==> src/rtl/add4_chk_sat_cnt.sv <==
// Saturating up-counter with synchronous clear; holds at all-ones.
module add4_chk_sat_cnt
#(
    parameter int unsigned CNT_W = 9
)(
    input  logic             clk,
    input  logic             rst_n,
    input  logic             clr,
    input  logic             inc,
    output logic [CNT_W-1:0] cnt
);

    always_ff @(posedge clk) begin
        if (!rst_n) begin
            cnt <= '0;
        end else if (clr) begin
            cnt <= '0;
        end else if (inc && (cnt != '1)) begin
            cnt <= cnt + CNT_W'(1);
        end
    end

endmodule

==> config.mk <==
export PLATFORM = ihp-sg13g2
export DESIGN_NAME = add4_chk_sat_cnt
export DESIGN_NICKNAME = d
export VERILOG_FILES = /design/src/rtl/add4_chk_sat_cnt.sv
export SDC_FILE = /design/constraint.sdc
export NUM_CORES = 1
export LEC_CHECK = 0
export BUFFER_PORTS_ARGS = -buffer_cell sg13g2_buf_2
export CAP_MARGIN = 5
export CORE_AREA = 30 30 93 96
export CTS_CLUSTER_SIZE = 4
export DETAILED_ROUTE_END_ITERATION = 6
export DIE_AREA = 0 0 123 126
export PLACE_DENSITY = 0.49
export SLEW_MARGIN = 20
export SYNTH_ARGS = -nofsm -noshare
export SYNTH_HDL_FRONTEND = slang
export SYNTH_SLANG_ARGS = --single-unit
==> constraint.sdc <==
create_clock -name clk -period 1.6 [get_ports clk]
set_clock_uncertainty 0.15 [all_clocks]
set_input_delay 0.24 -clock clk [delete_from_list [all_inputs] [get_ports clk]]
set_output_delay 0.24 -clock clk [all_outputs]
set_load 0.005 [all_outputs]
==> ihp-sg13g2_excerpts/config.mk <==
# From ihp-sg13g2/config.mk (excerpt)
# A value set with ?= is a default, which the design's own settings replace.
export DONT_USE_CELLS += \
sg13g2_lgcp_1 \
sg13g2_sighold \
sg13g2_slgcp_1 \
sg13g2_dfrbp_2
export MIN_ROUTING_LAYER    ?= Metal2
export MAX_ROUTING_LAYER    ?= Metal5
==> ihp-sg13g2_excerpts/tech.lef <==
# From ihp-sg13g2/lef/sg13g2_tech.lef (excerpt)
LAYER Metal2
  TYPE ROUTING ;
  DIRECTION VERTICAL ;
  PITCH 0.48 ;
  WIDTH 0.20 ;
END Metal2
LAYER Metal3
  TYPE ROUTING ;
  DIRECTION HORIZONTAL ;
  PITCH 0.42 ;
  WIDTH 0.20 ;
END Metal3
LAYER Metal4
  TYPE ROUTING ;
  DIRECTION VERTICAL ;
  PITCH 0.48 ;
  WIDTH 0.20 ;
END Metal4
LAYER Metal5
  TYPE ROUTING ;
  DIRECTION HORIZONTAL ;
  PITCH 0.42 ;
  WIDTH 0.20 ;
END Metal5
# From ihp-sg13g2/lef/sg13g2_stdcell.lef (excerpt)
SITE CoreSite
  CLASS CORE ;
  SIZE 0.48 BY 3.78 ;
END CoreSite
==> ihp-sg13g2_excerpts/setRC.tcl <==
# From ihp-sg13g2/setRC.tcl (excerpt)
# Resistance in kohm and capacitance in pF, per um of wire. Final timing uses extracted values instead.
set_layer_rc -layer Metal2 -resistance 2.53519E-03 -capacitance 1.69121E-04
set_layer_rc -layer Metal3 -resistance 1.54329E-03 -capacitance 1.82832E-04
set_layer_rc -layer Metal4 -resistance 6.31424E-04 -capacitance 1.66454E-04
set_layer_rc -layer Metal5 -resistance 6.84051E-04 -capacitance 8.57431E-05
set_wire_rc -signal -resistance 2.07259E-03 -capacitance 1.73072E-04
set_wire_rc -clock -resistance 2.48603E-03 -capacitance 1.44812E-04
==> ihp-sg13g2_excerpts/cells.lib <==
/* Parts of the Liberty data used for synthesis and timing (excerpt, values as in the source).
   Cells: for some kinds of gate, the type with the most instances after synthesis of the first run.
   Some cells of the worst setup path after layout of the first run are included. Delay tables are
   given for some arcs of that path, cut to the rows and columns near its slews and loads. Of an
   arc's conditions, only those that set its delay on the path are kept. Everything else is left
   out. */
/* ihp-sg13g2/lib/sg13g2_stdcell_typ_1p20V_25C.lib */
library (sg13g2_stdcell_typ_1p20V_25C) {
  delay_model : table_lookup;
  capacitive_load_unit (1,pf);
  leakage_power_unit : "1pW";
  time_unit : "1ns";
  voltage_unit : "1V";
  nom_temperature : 25;
  nom_voltage : 1.2;
  operating_conditions (sg13g2_stdcell_typ_1p20V_25C) {
    process : 1;
    temperature : 25;
    voltage : 1.2;
  }
  lu_table_template (TIMING_DELAY_7x7ds1) {
    variable_1 : input_net_transition;
    variable_2 : total_output_net_capacitance;
  }
  cell (sg13g2_a21oi_1) {
    area : 9.072;
    cell_leakage_power : 114.477;
    pin (Y) {
      direction : "output";
      function : "!((A1*A2)+B1)";
      max_capacitance : 0.3;
    }
    pin (A1) {
      direction : "input";
      capacitance : 0.00301392;
    }
    pin (A2) {
      direction : "input";
      capacitance : 0.00304949;
    }
    pin (B1) {
      direction : "input";
      capacitance : 0.00287829;
    }
  }
  cell (sg13g2_a221oi_1) {
    area : 14.5152;
    pin (Y) {
      direction : "output";
      function : "!((A1*A2)+(B1*B2)+C1)";
      max_capacitance : 0.3;
      timing () {
        related_pin : "A2";
        timing_sense : negative_unate;
        timing_type : combinational;
        when : "(A1 * B1 * !B2 * !C1)";
        cell_rise (TIMING_DELAY_7x7ds1) {
          index_1 ("0.0186, 0.0966");
          index_2 ("0.001, 0.0234, 0.039");
          values ( \
            "0.118621, 0.318279, 0.455509", \
            "0.148888, 0.349803, 0.48724" \
          );
        }
      }
    }
    pin (A1) {
      direction : "input";
      capacitance : 0.00296655;
    }
    pin (A2) {
      direction : "input";
      capacitance : 0.00300247;
    }
    pin (B1) {
      direction : "input";
      capacitance : 0.00292453;
    }
    pin (B2) {
      direction : "input";
      capacitance : 0.00302059;
    }
    pin (C1) {
      direction : "input";
      capacitance : 0.0028559;
    }
  }
  cell (sg13g2_and4_1) {
    area : 14.5152;
    pin (X) {
      direction : "output";
      function : "(A*B*C*D)";
      max_capacitance : 0.3;
      timing () {
        related_pin : "B";
        timing_sense : positive_unate;
        timing_type : combinational;
        cell_rise (TIMING_DELAY_7x7ds1) {
          index_1 ("0.0966, 0.174");
          index_2 ("0.0234, 0.039, 0.0648");
          values ( \
            "0.240545, 0.285983, 0.35858", \
            "0.26552, 0.311143, 0.383898" \
          );
        }
      }
    }
    pin (A) {
      direction : "input";
      capacitance : 0.00236977;
    }
    pin (B) {
      direction : "input";
      capacitance : 0.00249579;
    }
    pin (C) {
      direction : "input";
      capacitance : 0.00249119;
    }
    pin (D) {
      direction : "input";
      capacitance : 0.00249915;
    }
  }
  cell (sg13g2_dfrbpq_1) {
    area : 48.9888;
    cell_leakage_power : 510.516;
    pin (Q) {
      direction : "output";
      function : "IQ";
      max_capacitance : 0.3;
      timing () {
        related_pin : "CLK";
        timing_sense : non_unate;
        timing_type : rising_edge;
        cell_rise (TIMING_DELAY_7x7ds1) {
          index_1 ("0.0186, 0.0966, 0.174");
          index_2 ("0.0234, 0.039");
          values ( \
            "0.221556, 0.264872", \
            "0.259702, 0.303134", \
            "0.28525, 0.328671" \
          );
        }
      }
    }
    pin (CLK) {
      direction : "input";
      capacitance : 0.00276968;
    }
    pin (D) {
      direction : "input";
      capacitance : 0.00141962;
    }
    pin (RESET_B) {
      direction : "input";
      capacitance : 0.00508666;
    }
    ff (IQ,IQN) {
      clear : "RESET_B'";
      clocked_on : "CLK";
      next_state : "D";
    }
  }
  cell (sg13g2_nand3_1) {
    area : 9.072;
    pin (Y) {
      direction : "output";
      function : "!(A*B*C)";
      max_capacitance : 0.3;
      timing () {
        related_pin : "C";
        timing_sense : negative_unate;
        timing_type : combinational;
        cell_fall (TIMING_DELAY_7x7ds1) {
          index_1 ("0.0966, 0.174, 0.3294");
          index_2 ("0.001, 0.0234");
          values ( \
            "0.0828929, 0.223763", \
            "0.099889, 0.250183", \
            "0.123249, 0.295429" \
          );
        }
      }
    }
    pin (A) {
      direction : "input";
      capacitance : 0.00287977;
    }
    pin (B) {
      direction : "input";
      capacitance : 0.00300949;
    }
    pin (C) {
      direction : "input";
      capacitance : 0.00297917;
    }
  }
  cell (sg13g2_o21ai_1) {
    area : 9.072;
    cell_leakage_power : 126.64;
    pin (Y) {
      direction : "output";
      function : "!((A1+A2)*B1)";
      max_capacitance : 0.3;
    }
    pin (A1) {
      direction : "input";
      capacitance : 0.00337155;
    }
    pin (A2) {
      direction : "input";
      capacitance : 0.0033406;
    }
    pin (B1) {
      direction : "input";
      capacitance : 0.00320963;
    }
  }
}
## Use of the excerpt's cells after synthesis of the first run

Cells by type:

| cell type | count | area (µm²) |
|---|---|---|
| dfrbpq_1 | 9 | 440.9 |
| a21oi_1 | 9 | 81.6 |
| o21ai_1 | 4 | 36.3 |
| and4_1 | 3 | 43.5 |
| a221oi_1 | 2 | 29.0 |
| nand3_1 | 2 | 18.1 |
| types not in the excerpt (12) | 22 | 214.1 |
| total | 51 | 863.7 |

## Slew, load and delay along the final worst setup path of the first run

With extracted wires. A load is pins plus wire; the timer also models wire resistance, so a delay can differ from the table's value at that load.

| launch | value |
|---|---|
| kind | register to register |
| clock arrival at the launching flip-flop | 0.1583 ns |

Arc by arc:

| cell type | arc | transitions | input wire delay (ns) | slew at the input (ns) | load (pF) | arc delay (ns) |
|---|---|---|---|---|---|---|
| dfrbpq_1 | CLK -> Q | rise -> rise | 0.0000 | 0.0564 | 0.0274 | 0.2509 |
| and4_1 | B -> X | rise -> rise | 0.0003 | 0.1168 | 0.0320 | 0.2719 |
| nand3_1 | C -> Y | rise -> fall | 0.0004 | 0.1464 | 0.0042 | 0.1146 |
| a221oi_1 | A2 -> Y | fall -> rise | 0.0000 | 0.0777 | 0.0018 | 0.1482 |

| end of the path | value |
|---|---|
| data arrival time | 0.9447 ns |
| required time | 1.4717 ns |
| setup slack | 0.5270 ns |

==> metrics.md, run 1 <==
| Metric | Value |
|---|---|
| Core ar. | `0.00401 mm^2` |
| Normalized max-slew margin | `0.930` |
| # setup viols final | `0` |
| Detailed-router iteration count before antenna repair | `3` |
| Final Hold Vio Count | `0` |
| Max-fanout violation count | `0` |
| Netlist cell types | `18` |
| PwrDens | `392 mW/mm^2` |
| Nets | `78` |
| GRT Total Usage | `0.0156` |
| Least-Margin Pin Slew | `0.174 ns` |
| CTS tree | `built` |
| Hpwl dp | `1.32 mm` |
| N_diodes | `0` |
| Via-to-Cell Ratio | `5.26` |
| Crit path capture type | `register` |
| Reg clk slew, reported paths | `0.06 ns` |
| Die area | `0.0155 mm^2` |
| Most common cell after layout, fill and taps aside | `buf_2` |
| Hold path start | `inc` |
| Minimum clock period | `1.07 ns` |
| R2R Path Start | `cnt[1]` |
| Top reg by flops | `cnt` |
| VDD IR max | `2.33 mV` |
| CTS Buffer Depth | `2` |
| Vias in the first global route | `387` |
| DIE HEIGHT | `126 um` |
| Crit path DAT | `0.94 ns` |
| WHS | `0.139 ns` |
| Initial Util | `0.215` |
| Worst Setup Start Kind | `register` |
| Routed WL per cell | `21.9 um` |
| Min-Delay Path Depth | `3` |
| Post-DRT Antenna Nets | `0` |
| First-pass GRT wire length | `2.48 mm` |
| RePlAce Congestion | `0.476` |
| Final period utilization | `0.671` |
| Pin count of the biggest net entering global routing | `9` |
| Critical Path RT | `1.47 ns` |
| Register-to-Register Path Depth | `3` |
| Initial antenna violation count | `0` |
| Status | `complete, no violations` |
| Cell family with most CP delay | `simple AND/OR/NAND/NOR gates` |
| R2R Setup Slk | `0.53 ns` |
| Post-synth top area share | `0.511` |
| Commonest cells after routing, fill and taps aside | `buf_2 (15), a21oi_1 (9), dfrbpq_1 (9), tiehi (9)` |
| Flops & latches, synth | `9` |
| RSZ-0062 raised after global routing | `false` |
| Root Buffer | `buf_2` |
| Cts hold-fix bufs | `0` |
| Fraction of layout cells with a size suffix above 1 | `0.205` |
| Hold endpoint | `cnt[0]` |
| Largest regs | `cnt (9)` |
| Synth top area cells | `dfrbpq_1 (51%), a21oi_1 (9.5%), and4_1 (5.0%)` |
| Sum Neg Setup Slack | `0 ns` |
| Reg2Reg Capture Point | `cnt[5]` |
| Port Buffers | `12` |
| Fmax | `932 MHz` |
| Final WL | `1.60 mm` |
| Slowest stage delay, CP | `0.27 ns` |
| Post-synth top area cell | `dfrbpq_1` |
| Length of routed Metal3 wiring | `620 um` |
| Chip Width | `123 um` |
| Post-Syn Area | `864 um^2` |
| Post-synthesis sequential area ratio | `0.511` |
| Num tapcells | `0` |
| Clk sink count | `9` |
| Area growth, synth to finish | `19.3%` |
| CP Class | `register to register` |
| Worst-Skew Late Latency | `0.16 ns` |
| Hold crit path type | `input port to register` |
| Htree depth | `1` |
| Worst path bufs/invs | `0` |
| Syn Area/Cell | `16.9 um^2` |
| Row Count | `17` |
| Ports | `13` |
| Worst-path cell chain | `and4_1 -> nand3_1 -> a221oi_1` |
| PostCTS Resize Cnt | `0` |
| Total power | `0.404 mW` |
| GRT overflow | `0` |
| Metal2 wire length | `966 um` |
| Fin. max-slew vios | `0` |
| Metal4 routed WL | `9 um` |
| CP Max Fanout | `8` |
| Max reg flops | `9` |
| Post-CTS Setup Inserts | `0` |
| Via count | `384` |
| Critical Path Slowest Stage Cell | `and4_1` |
| Warnings, synthesis | `1` |
| DRC viols | `0` |
| Post-Synthesis Cells | `51` |
| Max Cap Viol | `0` |
| CTS Buf Count | `3` |
| 1st-iter DRT viols | `16` |
| Leakage power | `184 nW` |
==> per-stage QoR <==
stage,util,cell area (um^2),std cells,setup slack [ns]
after floorplan,-,922,59,0.613
after global placement,0.249,998,69,0.494
after detailed placement,0.249,998,69,0.485
after CTS,0.257,1030,73,0.536
after global routing,0.257,1030,73,0.435
final,0.257,1030,73,0.527
==> worst register-to-register path, delay by kind of cell (launching register included) <==
| kind | cells | stage delay (ns) |
|---|---|---|
| AND/OR/NAND/NOR | 2 | 0.38 |
| flip-flops | 1 | 0.25 |
| AO/OA/AOI/OAI | 1 | 0.15 |
==> cell families after synthesis <==
group                  after synthesis  share of synthesized area
AO/OA/AOI/OAI                       15                      0.170
other                                1                    0.00840
buffers and inverters                5                     0.0567
AND/OR/NAND/NOR                     21                      0.254
flip-flops                           9                      0.511
==> Yosys cell counts <==
| master | number |
|---|---|
| nand4_1 | 3 |
| nand3_1 | 2 |
| a21oi_1 | 9 |
| and4_1 | 3 |
| and3_1 | 3 |
| buf_2 | 1 |
| nor2b_1 | 1 |
| nor3_1 | 3 |
| o21ai_1 | 4 |
| nand2b_1 | 1 |
| tiehi | 1 |
| nor2_1 | 1 |
| a221oi_1 | 2 |
| and2_1 | 3 |
| buf_8 | 1 |
| nand2_1 | 1 |
| dfrbpq_1 | 9 |
| inv_1 | 3 |
==> layout make-up <==
class | count | area (um^2)
timing repair buffer | 12 | 109
tie | 9 | 65.3
clock inverter | 1 | 5.44
clock buffer | 3 | 27.2
multi-input combinational | 36 | 367
fill | 300 | 2980
inverter | 3 | 16.3
sequential | 9 | 441
==> power breakdown <==
part	switching [mW]	internal [mW]
sequential	0.00117	0.304
clock	0.0483	0.0391
combinational	0.00665	0.00425
total	0.0562	0.348
==> how the worst max path moves through the flow <==
stage	depth (start not counted)	end	slack [ns]	startpoint
3_5_place_dp	4	cnt[5]	0.49	inc
4_1_cts	3	cnt[5]	0.54	cnt[1]
2_1_floorplan	4	cnt[5]	0.61	inc
6_report	3	cnt[5]	0.53	cnt[1]
5_1_grt	3	cnt[5]	0.43	cnt[1]
3_3_place_gp	4	cnt[5]	0.49	inc
==> per-layer routing <==
layer / track usage / up-vias / share of wire
Metal1: - / 229 / -
Metal2: 0.0448 / 151 / 0.61
Metal3: 0.0207 / 4 / 0.39
Metal4: 0 / 0 / 0.0056
Metal5: 0 / - / 0
No activity file was read; power rests on OpenSTA's default activity.
==> inputs of run 2 (changes only) <==
--- a/config.mk
+++ b/config.mk
@@ -5,13 +5,14 @@
 export SDC_FILE = /design/constraint.sdc
 export NUM_CORES = 1
 export LEC_CHECK = 0
+export ABC_AREA = 1
 export BUFFER_PORTS_ARGS = -buffer_cell sg13g2_buf_2
 export CAP_MARGIN = 5
 export CORE_AREA = 30 30 93 96
 export CTS_CLUSTER_SIZE = 4
 export DETAILED_ROUTE_END_ITERATION = 6
 export DIE_AREA = 0 0 123 126
-export PLACE_DENSITY = 0.49
+export PLACE_DENSITY = 0.51
 export SLEW_MARGIN = 20
 export SYNTH_ARGS = -nofsm -noshare
 export SYNTH_HDL_FRONTEND = slang
==> constraint.sdc (replaced) <==
create_clock -name clk -period 1.1 [get_ports clk]
set_clock_uncertainty 0.15 [all_clocks]
set_input_delay 0.165 -clock clk [delete_from_list [all_inputs] [get_ports clk]]
set_output_delay 0.165 -clock clk [all_outputs]
set_load 0.005 [all_outputs]
==> metrics.md, run 2 <==
| Metric | Value |
|---|---|
| Placed cell area | `0.00116 mm^2 (was 998 um^2)` |
| Core ar. | `0.00401 mm^2 (unchanged)` |
| 1st-iter DRT viols | `34 (was 16)` |
| Normalized max-slew margin | `0.925 (was 0.930)` |
| Most common cell after layout, fill and taps aside | `buf_2 (unchanged)` |
| Final period utilization | `1.10 (was 0.671)` |
| Die area | `0.0155 mm^2 (unchanged)` |
| Total power | `0.618 mW (was 0.404 mW)` |
| Vias in the first global route | `503 (was 387)` |
| Htree depth | `1 (unchanged)` |
| Slowest stage delay, CP | `0.19 ns (was 0.27 ns)` |
| Metal4 routed WL | `8 um (was 9 um)` |
| Cell family with most CP delay | `simple AND/OR/NAND/NOR gates (unchanged)` |
| Chip Width | `123 um (unchanged)` |
| Most common cell in the netlist | `nand2_1` |
| Area growth, synth to finish | `39.3% (was 19.3%)` |
| Post-Synthesis Cells | `65 (was 51)` |
| Hpwl dp | `1.57 mm (was 1.32 mm)` |
| GRT Total Usage | `0.0193 (was 0.0156)` |
| Final Hold Vio Count | `0 (unchanged)` |
| Fillers | `291 (was 300)` |
| WHS | `0.0560 ns (was 0.139 ns)` |
| Row Count | `17 (unchanged)` |
| Length of routed Metal3 wiring | `934 um (was 620 um)` |
| Syn Area/Cell | `13.9 um^2 (was 16.9 um^2)` |
| CP Class | `register to register (unchanged)` |
| Via count | `487 (was 384)` |
| Critical Path Slowest Stage Cell | `dfrbpq_2 (was and4_1)` |
| Num tapcells | `0 (unchanged)` |
| VDD IR max | `2.34 mV (was 2.33 mV)` |
| Ys flop type | `dfrbpq_1 (unchanged)` |
| Flops & latches, synth | `9 (unchanged)` |
| N_diodes | `0 (unchanged)` |
| Post-Layout Inst Area | `0.00126 mm^2 (was 0.00103 mm^2)` |
| Worst-path cell chain | `nand3_1 -> nor3_2 -> nand4_1 -> nand2_2 -> buf_8 -> nand2_1 -> a21oi_2 (was and4_1 -> nand3_1 -> a221oi_1)` |
| First-pass GRT wire length | `3.21 mm (was 2.48 mm)` |
| Failing checks | `setup timing` |
| Leakage power | `172 nW (was 184 nW)` |
| Post-DRT Antenna Nets | `0 (unchanged)` |
| CTS Buffer Depth | `2 (unchanged)` |
| Final WL | `2.07 mm (was 1.60 mm)` |
| Crit path capture type | `register (unchanged)` |
| DIE HEIGHT | `126 um (unchanged)` |
| Worst-Skew Late Latency | `0.16 ns (about the same)` |
| Root Buffer | `buf_2 (unchanged)` |
| Netlist cell types | `15 (was 18)` |
| Most frequent cells after synthesis | `nand2_1 (15), a21oi_1 (9), dfrbpq_1 (9), inv_1 (9), nand3_1 (6) (was a21oi_1 (9), dfrbpq_1 (9), o21ai_1 (4))` |
| Nets | `107 (was 78)` |
| Worst path bufs/invs | `1 (was 0)` |
| Post-Syn Area | `905 um^2 (was 864 um^2)` |
| Ports | `13 (unchanged)` |
| Post-synthesis sequential area ratio | `0.487 (was 0.511)` |
| Post-synth top area cell | `dfrbpq_1 (unchanged)` |
| DRC viols | `0 (unchanged)` |
| Routed WL per cell | `20.3 um (was 21.9 um)` |
| Fraction of layout cells with a size suffix above 1 | `0.284 (was 0.205)` |
| Reg clk slew, reported paths | `0.06 ns (about the same)` |
| Sum Neg Setup Slack | `-0.718 ns (was 0 ns)` |
| Detailed-router iteration count before antenna repair | `3 (unchanged)` |
| Max-fanout violation count | `0 (unchanged)` |
| Critical Path RT | `0.99 ns (was 1.47 ns)` |
| CP Max Fanout | `8 (unchanged)` |
| Via-to-Cell Ratio | `4.77 (was 5.26)` |
| Status | `finished with violations (was complete, no violations)` |
| Top reg by flops | `cnt (unchanged)` |
| Hold crit path type | `input port to register (unchanged)` |
| Initial antenna violation count | `0 (unchanged)` |
| Post-synth top area share | `0.487 (was 0.511)` |
| Max reg flops | `9 (unchanged)` |
| Max Cap Viol | `0 (unchanged)` |
| CTS Buf Count | `3 (unchanged)` |
| RSZ-0062 raised after global routing | `true (was false)` |
| Crit path DAT | `1.10 ns (was 0.94 ns)` |
| Largest regs | `cnt (9) (unchanged)` |
| Initial Util | `0.226 (was 0.215)` |
| Fmax | `827 MHz (was 932 MHz)` |
| Synth top area cells | `dfrbpq_1 (49%), nand2_1 (12%), a21oi_1 (9.0%) (was dfrbpq_1 (51%), a21oi_1 (9.5%), and4_1 (5.0%))` |
| CTS tree | `built (unchanged)` |
| PwrDens | `490 mW/mm^2 (was 392 mW/mm^2)` |
| Commonest cells after routing, fill and taps aside | `buf_2 (15), buf_1 (13), nand2_1 (11), inv_1 (10), tiehi (9) (was buf_2 (15), a21oi_1 (9), dfrbpq_1 (9), tiehi (9))` |
| Least-Margin Pin Slew | `0.188 ns (was 0.174 ns)` |
| GRT overflow | `0 (unchanged)` |
| Warnings, synthesis | `1 (unchanged)` |
| Port Buffers | `12 (unchanged)` |
| RePlAce Congestion | `0.498 (was 0.476)` |
| Metal2 wire length | `1.13 mm (was 966 um)` |
| Worst Setup Start Kind | `register (unchanged)` |
| Final WS setup | `-0.109 ns (was 0.527 ns)` |
| Pin count of the biggest net entering global routing | `9 (unchanged)` |
| # setup viols final | `9 (was 0)` |
| Placed Instances | `95 (was 69)` |
| Non-filler cells in the finished layout | `102 (was 73)` |
| Fin. max-slew vios | `0 (unchanged)` |
| Minimum clock period | `1.21 ns (was 1.07 ns)` |
| DR top layer | `Metal4 (unchanged)` |
| Clk sink count | `9 (unchanged)` |
## run 2: metrics by stage
stage	utilization	setup slack (ns)
2_1_floorplan	-	-0.116
3_3_place_gp	0.290	-0.0222
4_1_cts	0.307	-0.0566
3_5_place_dp	0.290	-0.0621
5_1_grt	0.314	-0.187
6_report	0.314	-0.109
## run 2: repair_timing
item / CTS / global route
resized for setup: 3 / 6
setup endpoints to repair: 9 / 9
setup buffers: 3 / 0
pin swaps: 0 / 3
hold buffers: 0 / 0
## run 2: cell type report
type | instances | area (um^2) | area share
Inverter | 9 | 49.0 | 0.0388
Clock buffer | 3 | 27.2 | 0.0216
Multi-Input combinational cell | 45 | 443 | 0.351
Tie cell | 9 | 65.3 | 0.0518
Clock inverter | 1 | 5.44 | 0.00432
Sequential cell | 9 | 445 | 0.353
Timing Repair Buffer | 26 | 227 | 0.180
## run 2: kinds of logic after synthesis
kind of cell           share of synthesized area
AND/OR/NAND/NOR                            0.305
buffers and inverters                     0.0621
AO/OA/AOI/OAI                             0.0902
flip-flops                                 0.487
XOR/XNOR                                  0.0481
other                                    0.00802
## run 2: path summary, 6_finish.rpt
check	start	end	slack, ns	depth (start not counted)
max	cnt[0]	cnt[3]	-0.11	7
min	clr	cnt[1]	0.06	4
max reg2reg	cnt[0]	cnt[3]	-0.11	7
min reg2reg	cnt[8]	cnt[8]	0.18	2
## run 2: where the power goes
part           switching (mW)  total [mW]  internal, mW
clock                  0.0733       0.130        0.0570
sequential            0.00102       0.446         0.445
combinational          0.0242      0.0407        0.0164
total                  0.0986       0.618         0.519
## run 2: metal layers
layer,vias to the layer above,track usage
Metal1,280,-
Metal2,203,0.0424
Metal3,4,0.0353
Metal4,0,0
Metal5,-,0
## run 2: worst reg2reg max path, stage delays in order (launching register included)
cell and delay (ns):
dfrbpq_2 0.19, nand3_1 0.13, nor3_2 0.14, nand4_1 0.18
nand2_2 0.08, buf_8 0.09, nand2_1 0.06, a21oi_2 0.06
==> inputs of run 3 (changes only) <==
--- a/config.mk
+++ b/config.mk
@@ -13,6 +13,7 @@
 export DETAILED_ROUTE_END_ITERATION = 6
 export DIE_AREA = 0 0 123 126
 export PLACE_DENSITY = 0.51
+export SKIP_LAST_GASP = 1
 export SLEW_MARGIN = 20
 export SYNTH_ARGS = -nofsm -noshare
 export SYNTH_HDL_FRONTEND = slang
==> metrics.md, run 3 (same netlist as run 2, synthesis figures left out) <==
| Metric | Value |
|---|---|
| Int Power | `0.519 mW (about the same)` |
| Total power | `0.618 mW (about the same)` |
| Sum Neg Setup Slack | `-0.706 ns (was -0.718 ns)` |
| Minimum clock period | `1.21 ns (about the same)` |
| Via-to-Cell Ratio | `4.71 (was 4.77)` |
| R2R Path Start | `cnt[0] (unchanged)` |
| Row Count | `17 (unchanged)` |
| VDD IR max | `2.34 mV (about the same)` |
| Worst-Skew Late Latency | `0.16 ns (about the same)` |
| WHS | `0.0560 ns (about the same)` |
| Post-Layout Inst Area | `0.00126 mm^2 (unchanged)` |
| CTS Buffer Depth | `2 (unchanged)` |
| Reg2Reg Capture Point | `cnt[3] (unchanged)` |
| Clk sink count | `9 (unchanged)` |
| GRT Total Usage | `0.0192 (was 0.0193)` |
| Reg clk slew, reported paths | `0.06 ns (about the same)` |
| Core ar. | `0.00401 mm^2 (unchanged)` |
| Via count | `480 (was 487)` |
| Status | `finished with violations (unchanged)` |
| Root Buffer | `buf_2 (unchanged)` |
| Power share of the clock group | `0.211 (about the same)` |
| Normalized max-slew margin | `0.924 (was 0.925)` |
| DRC viols | `0 (unchanged)` |
| Max Cap Viol | `0 (unchanged)` |
| Fmax | `827 MHz (about the same)` |
| Least-Margin Pin Slew | `0.189 ns (was 0.188 ns)` |
| Worst-path cell chain | `nand3_1 -> nor3_2 -> nand4_1 -> nand2_2 -> buf_8 -> nand2_1 -> a21oi_2 (unchanged)` |
| Hold endpoint | `cnt[1] (unchanged)` |
| Port Buffers | `12 (unchanged)` |
| Post-DRT Antenna Nets | `0 (unchanged)` |
| Final period utilization | `1.10 (about the same)` |
| Die area | `0.0155 mm^2 (unchanged)` |
| Hold path start | `clr (unchanged)` |
| Hold crit path type | `input port to register (unchanged)` |
| Failing checks | `setup timing (unchanged)` |
| Worst Setup Start Kind | `register (unchanged)` |
| Critical Path RT | `0.99 ns (about the same)` |
| Fin. max-slew vios | `0 (unchanged)` |
| Ports | `13 (unchanged)` |
| Final WS setup | `-0.109 ns (about the same)` |
| CTS tree | `built (unchanged)` |
| 1st-iter DRT viols | `32 (was 34)` |
| Crit path DAT | `1.10 ns (about the same)` |
| # setup viols final | `9 (unchanged)` |
| Final Hold Vio Count | `0 (unchanged)` |
| RSZ-0062 raised after global routing | `true (unchanged)` |
| Pin count of the biggest net entering global routing | `9 (unchanged)` |
| Placed cell area | `0.00116 mm^2 (unchanged)` |
| Vias in the first global route | `500 (was 503)` |
| N_diodes | `0 (unchanged)` |
| Non-filler cells in the finished layout | `102 (unchanged)` |
| Critical Path Slowest Stage Cell | `dfrbpq_2 (unchanged)` |
| Comb pwr share | `0.066 (about the same)` |
| Sequential power share | `0.723 (about the same)` |
| GRT overflow | `0 (unchanged)` |
| Hpwl dp | `1.57 mm (unchanged)` |
| First-pass GRT wire length | `3.19 mm (was 3.21 mm)` |
| Slowest stage delay, CP | `0.19 ns (about the same)` |
| CTS Buf Count | `3 (unchanged)` |
| Area growth, synth to finish | `39.3% (unchanged)` |
| PwrDens | `490 mW/mm^2 (about the same)` |
| Register-to-Register Path Depth | `7 (unchanged)` |
| CP Class | `register to register (unchanged)` |
| Routed WL per cell | `20.2 um (was 20.3 um)` |
| RePlAce Congestion | `0.498 (unchanged)` |
| Largest regs | `cnt (9) (unchanged)` |
| Initial Util | `0.226 (unchanged)` |
| CP Max Fanout | `8 (unchanged)` |
| Max-fanout violation count | `0 (unchanged)` |
| Crit path capture type | `register (unchanged)` |
| Switching share of power | `0.160 (about the same)` |
| R2R Setup Slk | `-0.11 ns (about the same)` |
| Top reg by flops | `cnt (unchanged)` |
| Most common cell after layout, fill and taps aside | `buf_2 (unchanged)` |
| Commonest cells after routing, fill and taps aside | `buf_2 (15), buf_1 (13), nand2_1 (11), inv_1 (10), tiehi (9) (unchanged)` |
| DIE HEIGHT | `126 um (unchanged)` |
| Detailed-router iteration count before antenna repair | `2 (was 3)` |
| Htree depth | `1 (unchanged)` |
| Initial antenna violation count | `0 (unchanged)` |
| Chip Width | `123 um (unchanged)` |
| Num tapcells | `0 (unchanged)` |
| Final WL | `2.06 mm (was 2.07 mm)` |
| Placed Instances | `95 (unchanged)` |
| Max reg flops | `9 (unchanged)` |
| Fraction of layout cells with a size suffix above 1 | `0.284 (unchanged)` |
| P_sw | `0.0986 mW (about the same)` |
| Min-Delay Path Depth | `4 (unchanged)` |
| Nets | `107 (unchanged)` |
| Leakage power | `172 nW (unchanged)` |
| Cts hold-fix bufs | `0 (unchanged)` |
run 3: cell counts in the layout (fill, tap and decap cells not counted):
No cell type changed its count.
run 3: power by group through the flow:
stage | registers (mW) | logic [mW] | clock network [mW]
global placement | 0.454 | 0.0355 | 0
CTS | 0.446 | 0.0375 | 0.139
detailed placement | 0.454 | 0.0360 | 0
floorplan | 0.455 | 0.0181 | 0
finish | 0.446 | 0.0408 | 0.130
global route | 0.445 | 0.0469 | 0.153
run 3: worst max-delay path by stage:
stage | startpoint | slack [ns] | to
after floorplan | cnt[2] | -0.12 | cnt[3]
after global placement | cnt[2] | -0.02 | cnt[4]
after detailed placement | cnt[2] | -0.06 | cnt[4]
after CTS | cnt[2] | -0.06 | cnt[4]
after global routing | cnt[2] | -0.19 | cnt[3]
final | cnt[0] | -0.11 | cnt[3]
run 3: layer usage:
metal,vias to the layer above,wire length (um),global-route usage
Metal5,-,0,0
Metal3,2,925,0.0347
Metal2,198,1130,0.0430
Metal1,280,-,-
Metal4,0,5,0
run 3: metrics by stage:
step	utilization	setup WS, ns
2_1_floorplan	-	-0.116
3_3_place_gp	0.290	-0.0222
3_5_place_dp	0.290	-0.0621
4_1_cts	0.306	-0.0644
5_1_grt	0.314	-0.187
6_report	0.314	-0.109
run 3: cell type report:
class                      count  area [um^2]
clock buffer                   3         27.2
clock inverter                 1         5.44
fill                         291         2750
inverter                       9         49.0
multi-input combinational     45          443
sequential                     9          445
tie                            9         65.3
timing repair buffer          26          227
run 3: worst max-delay path, delay by kind of cell (launching register included):
| kind | cells | cell delay [ns] |
|---|---|---|
| AOI/OAI and AO/OA | 1 | 0.06 |
| buffers and inverters | 1 | 0.09 |
| DFF | 1 | 0.19 |
| and+or+nand+nor | 5 | 0.58 |
run 3: repair_timing:
item                       4_1_cts  5_1_grt
pin swaps                        0        3
gates resized for setup          2        7
setup buffers                    3        0
cloned                           0        0
setup endpoints to repair        9        9
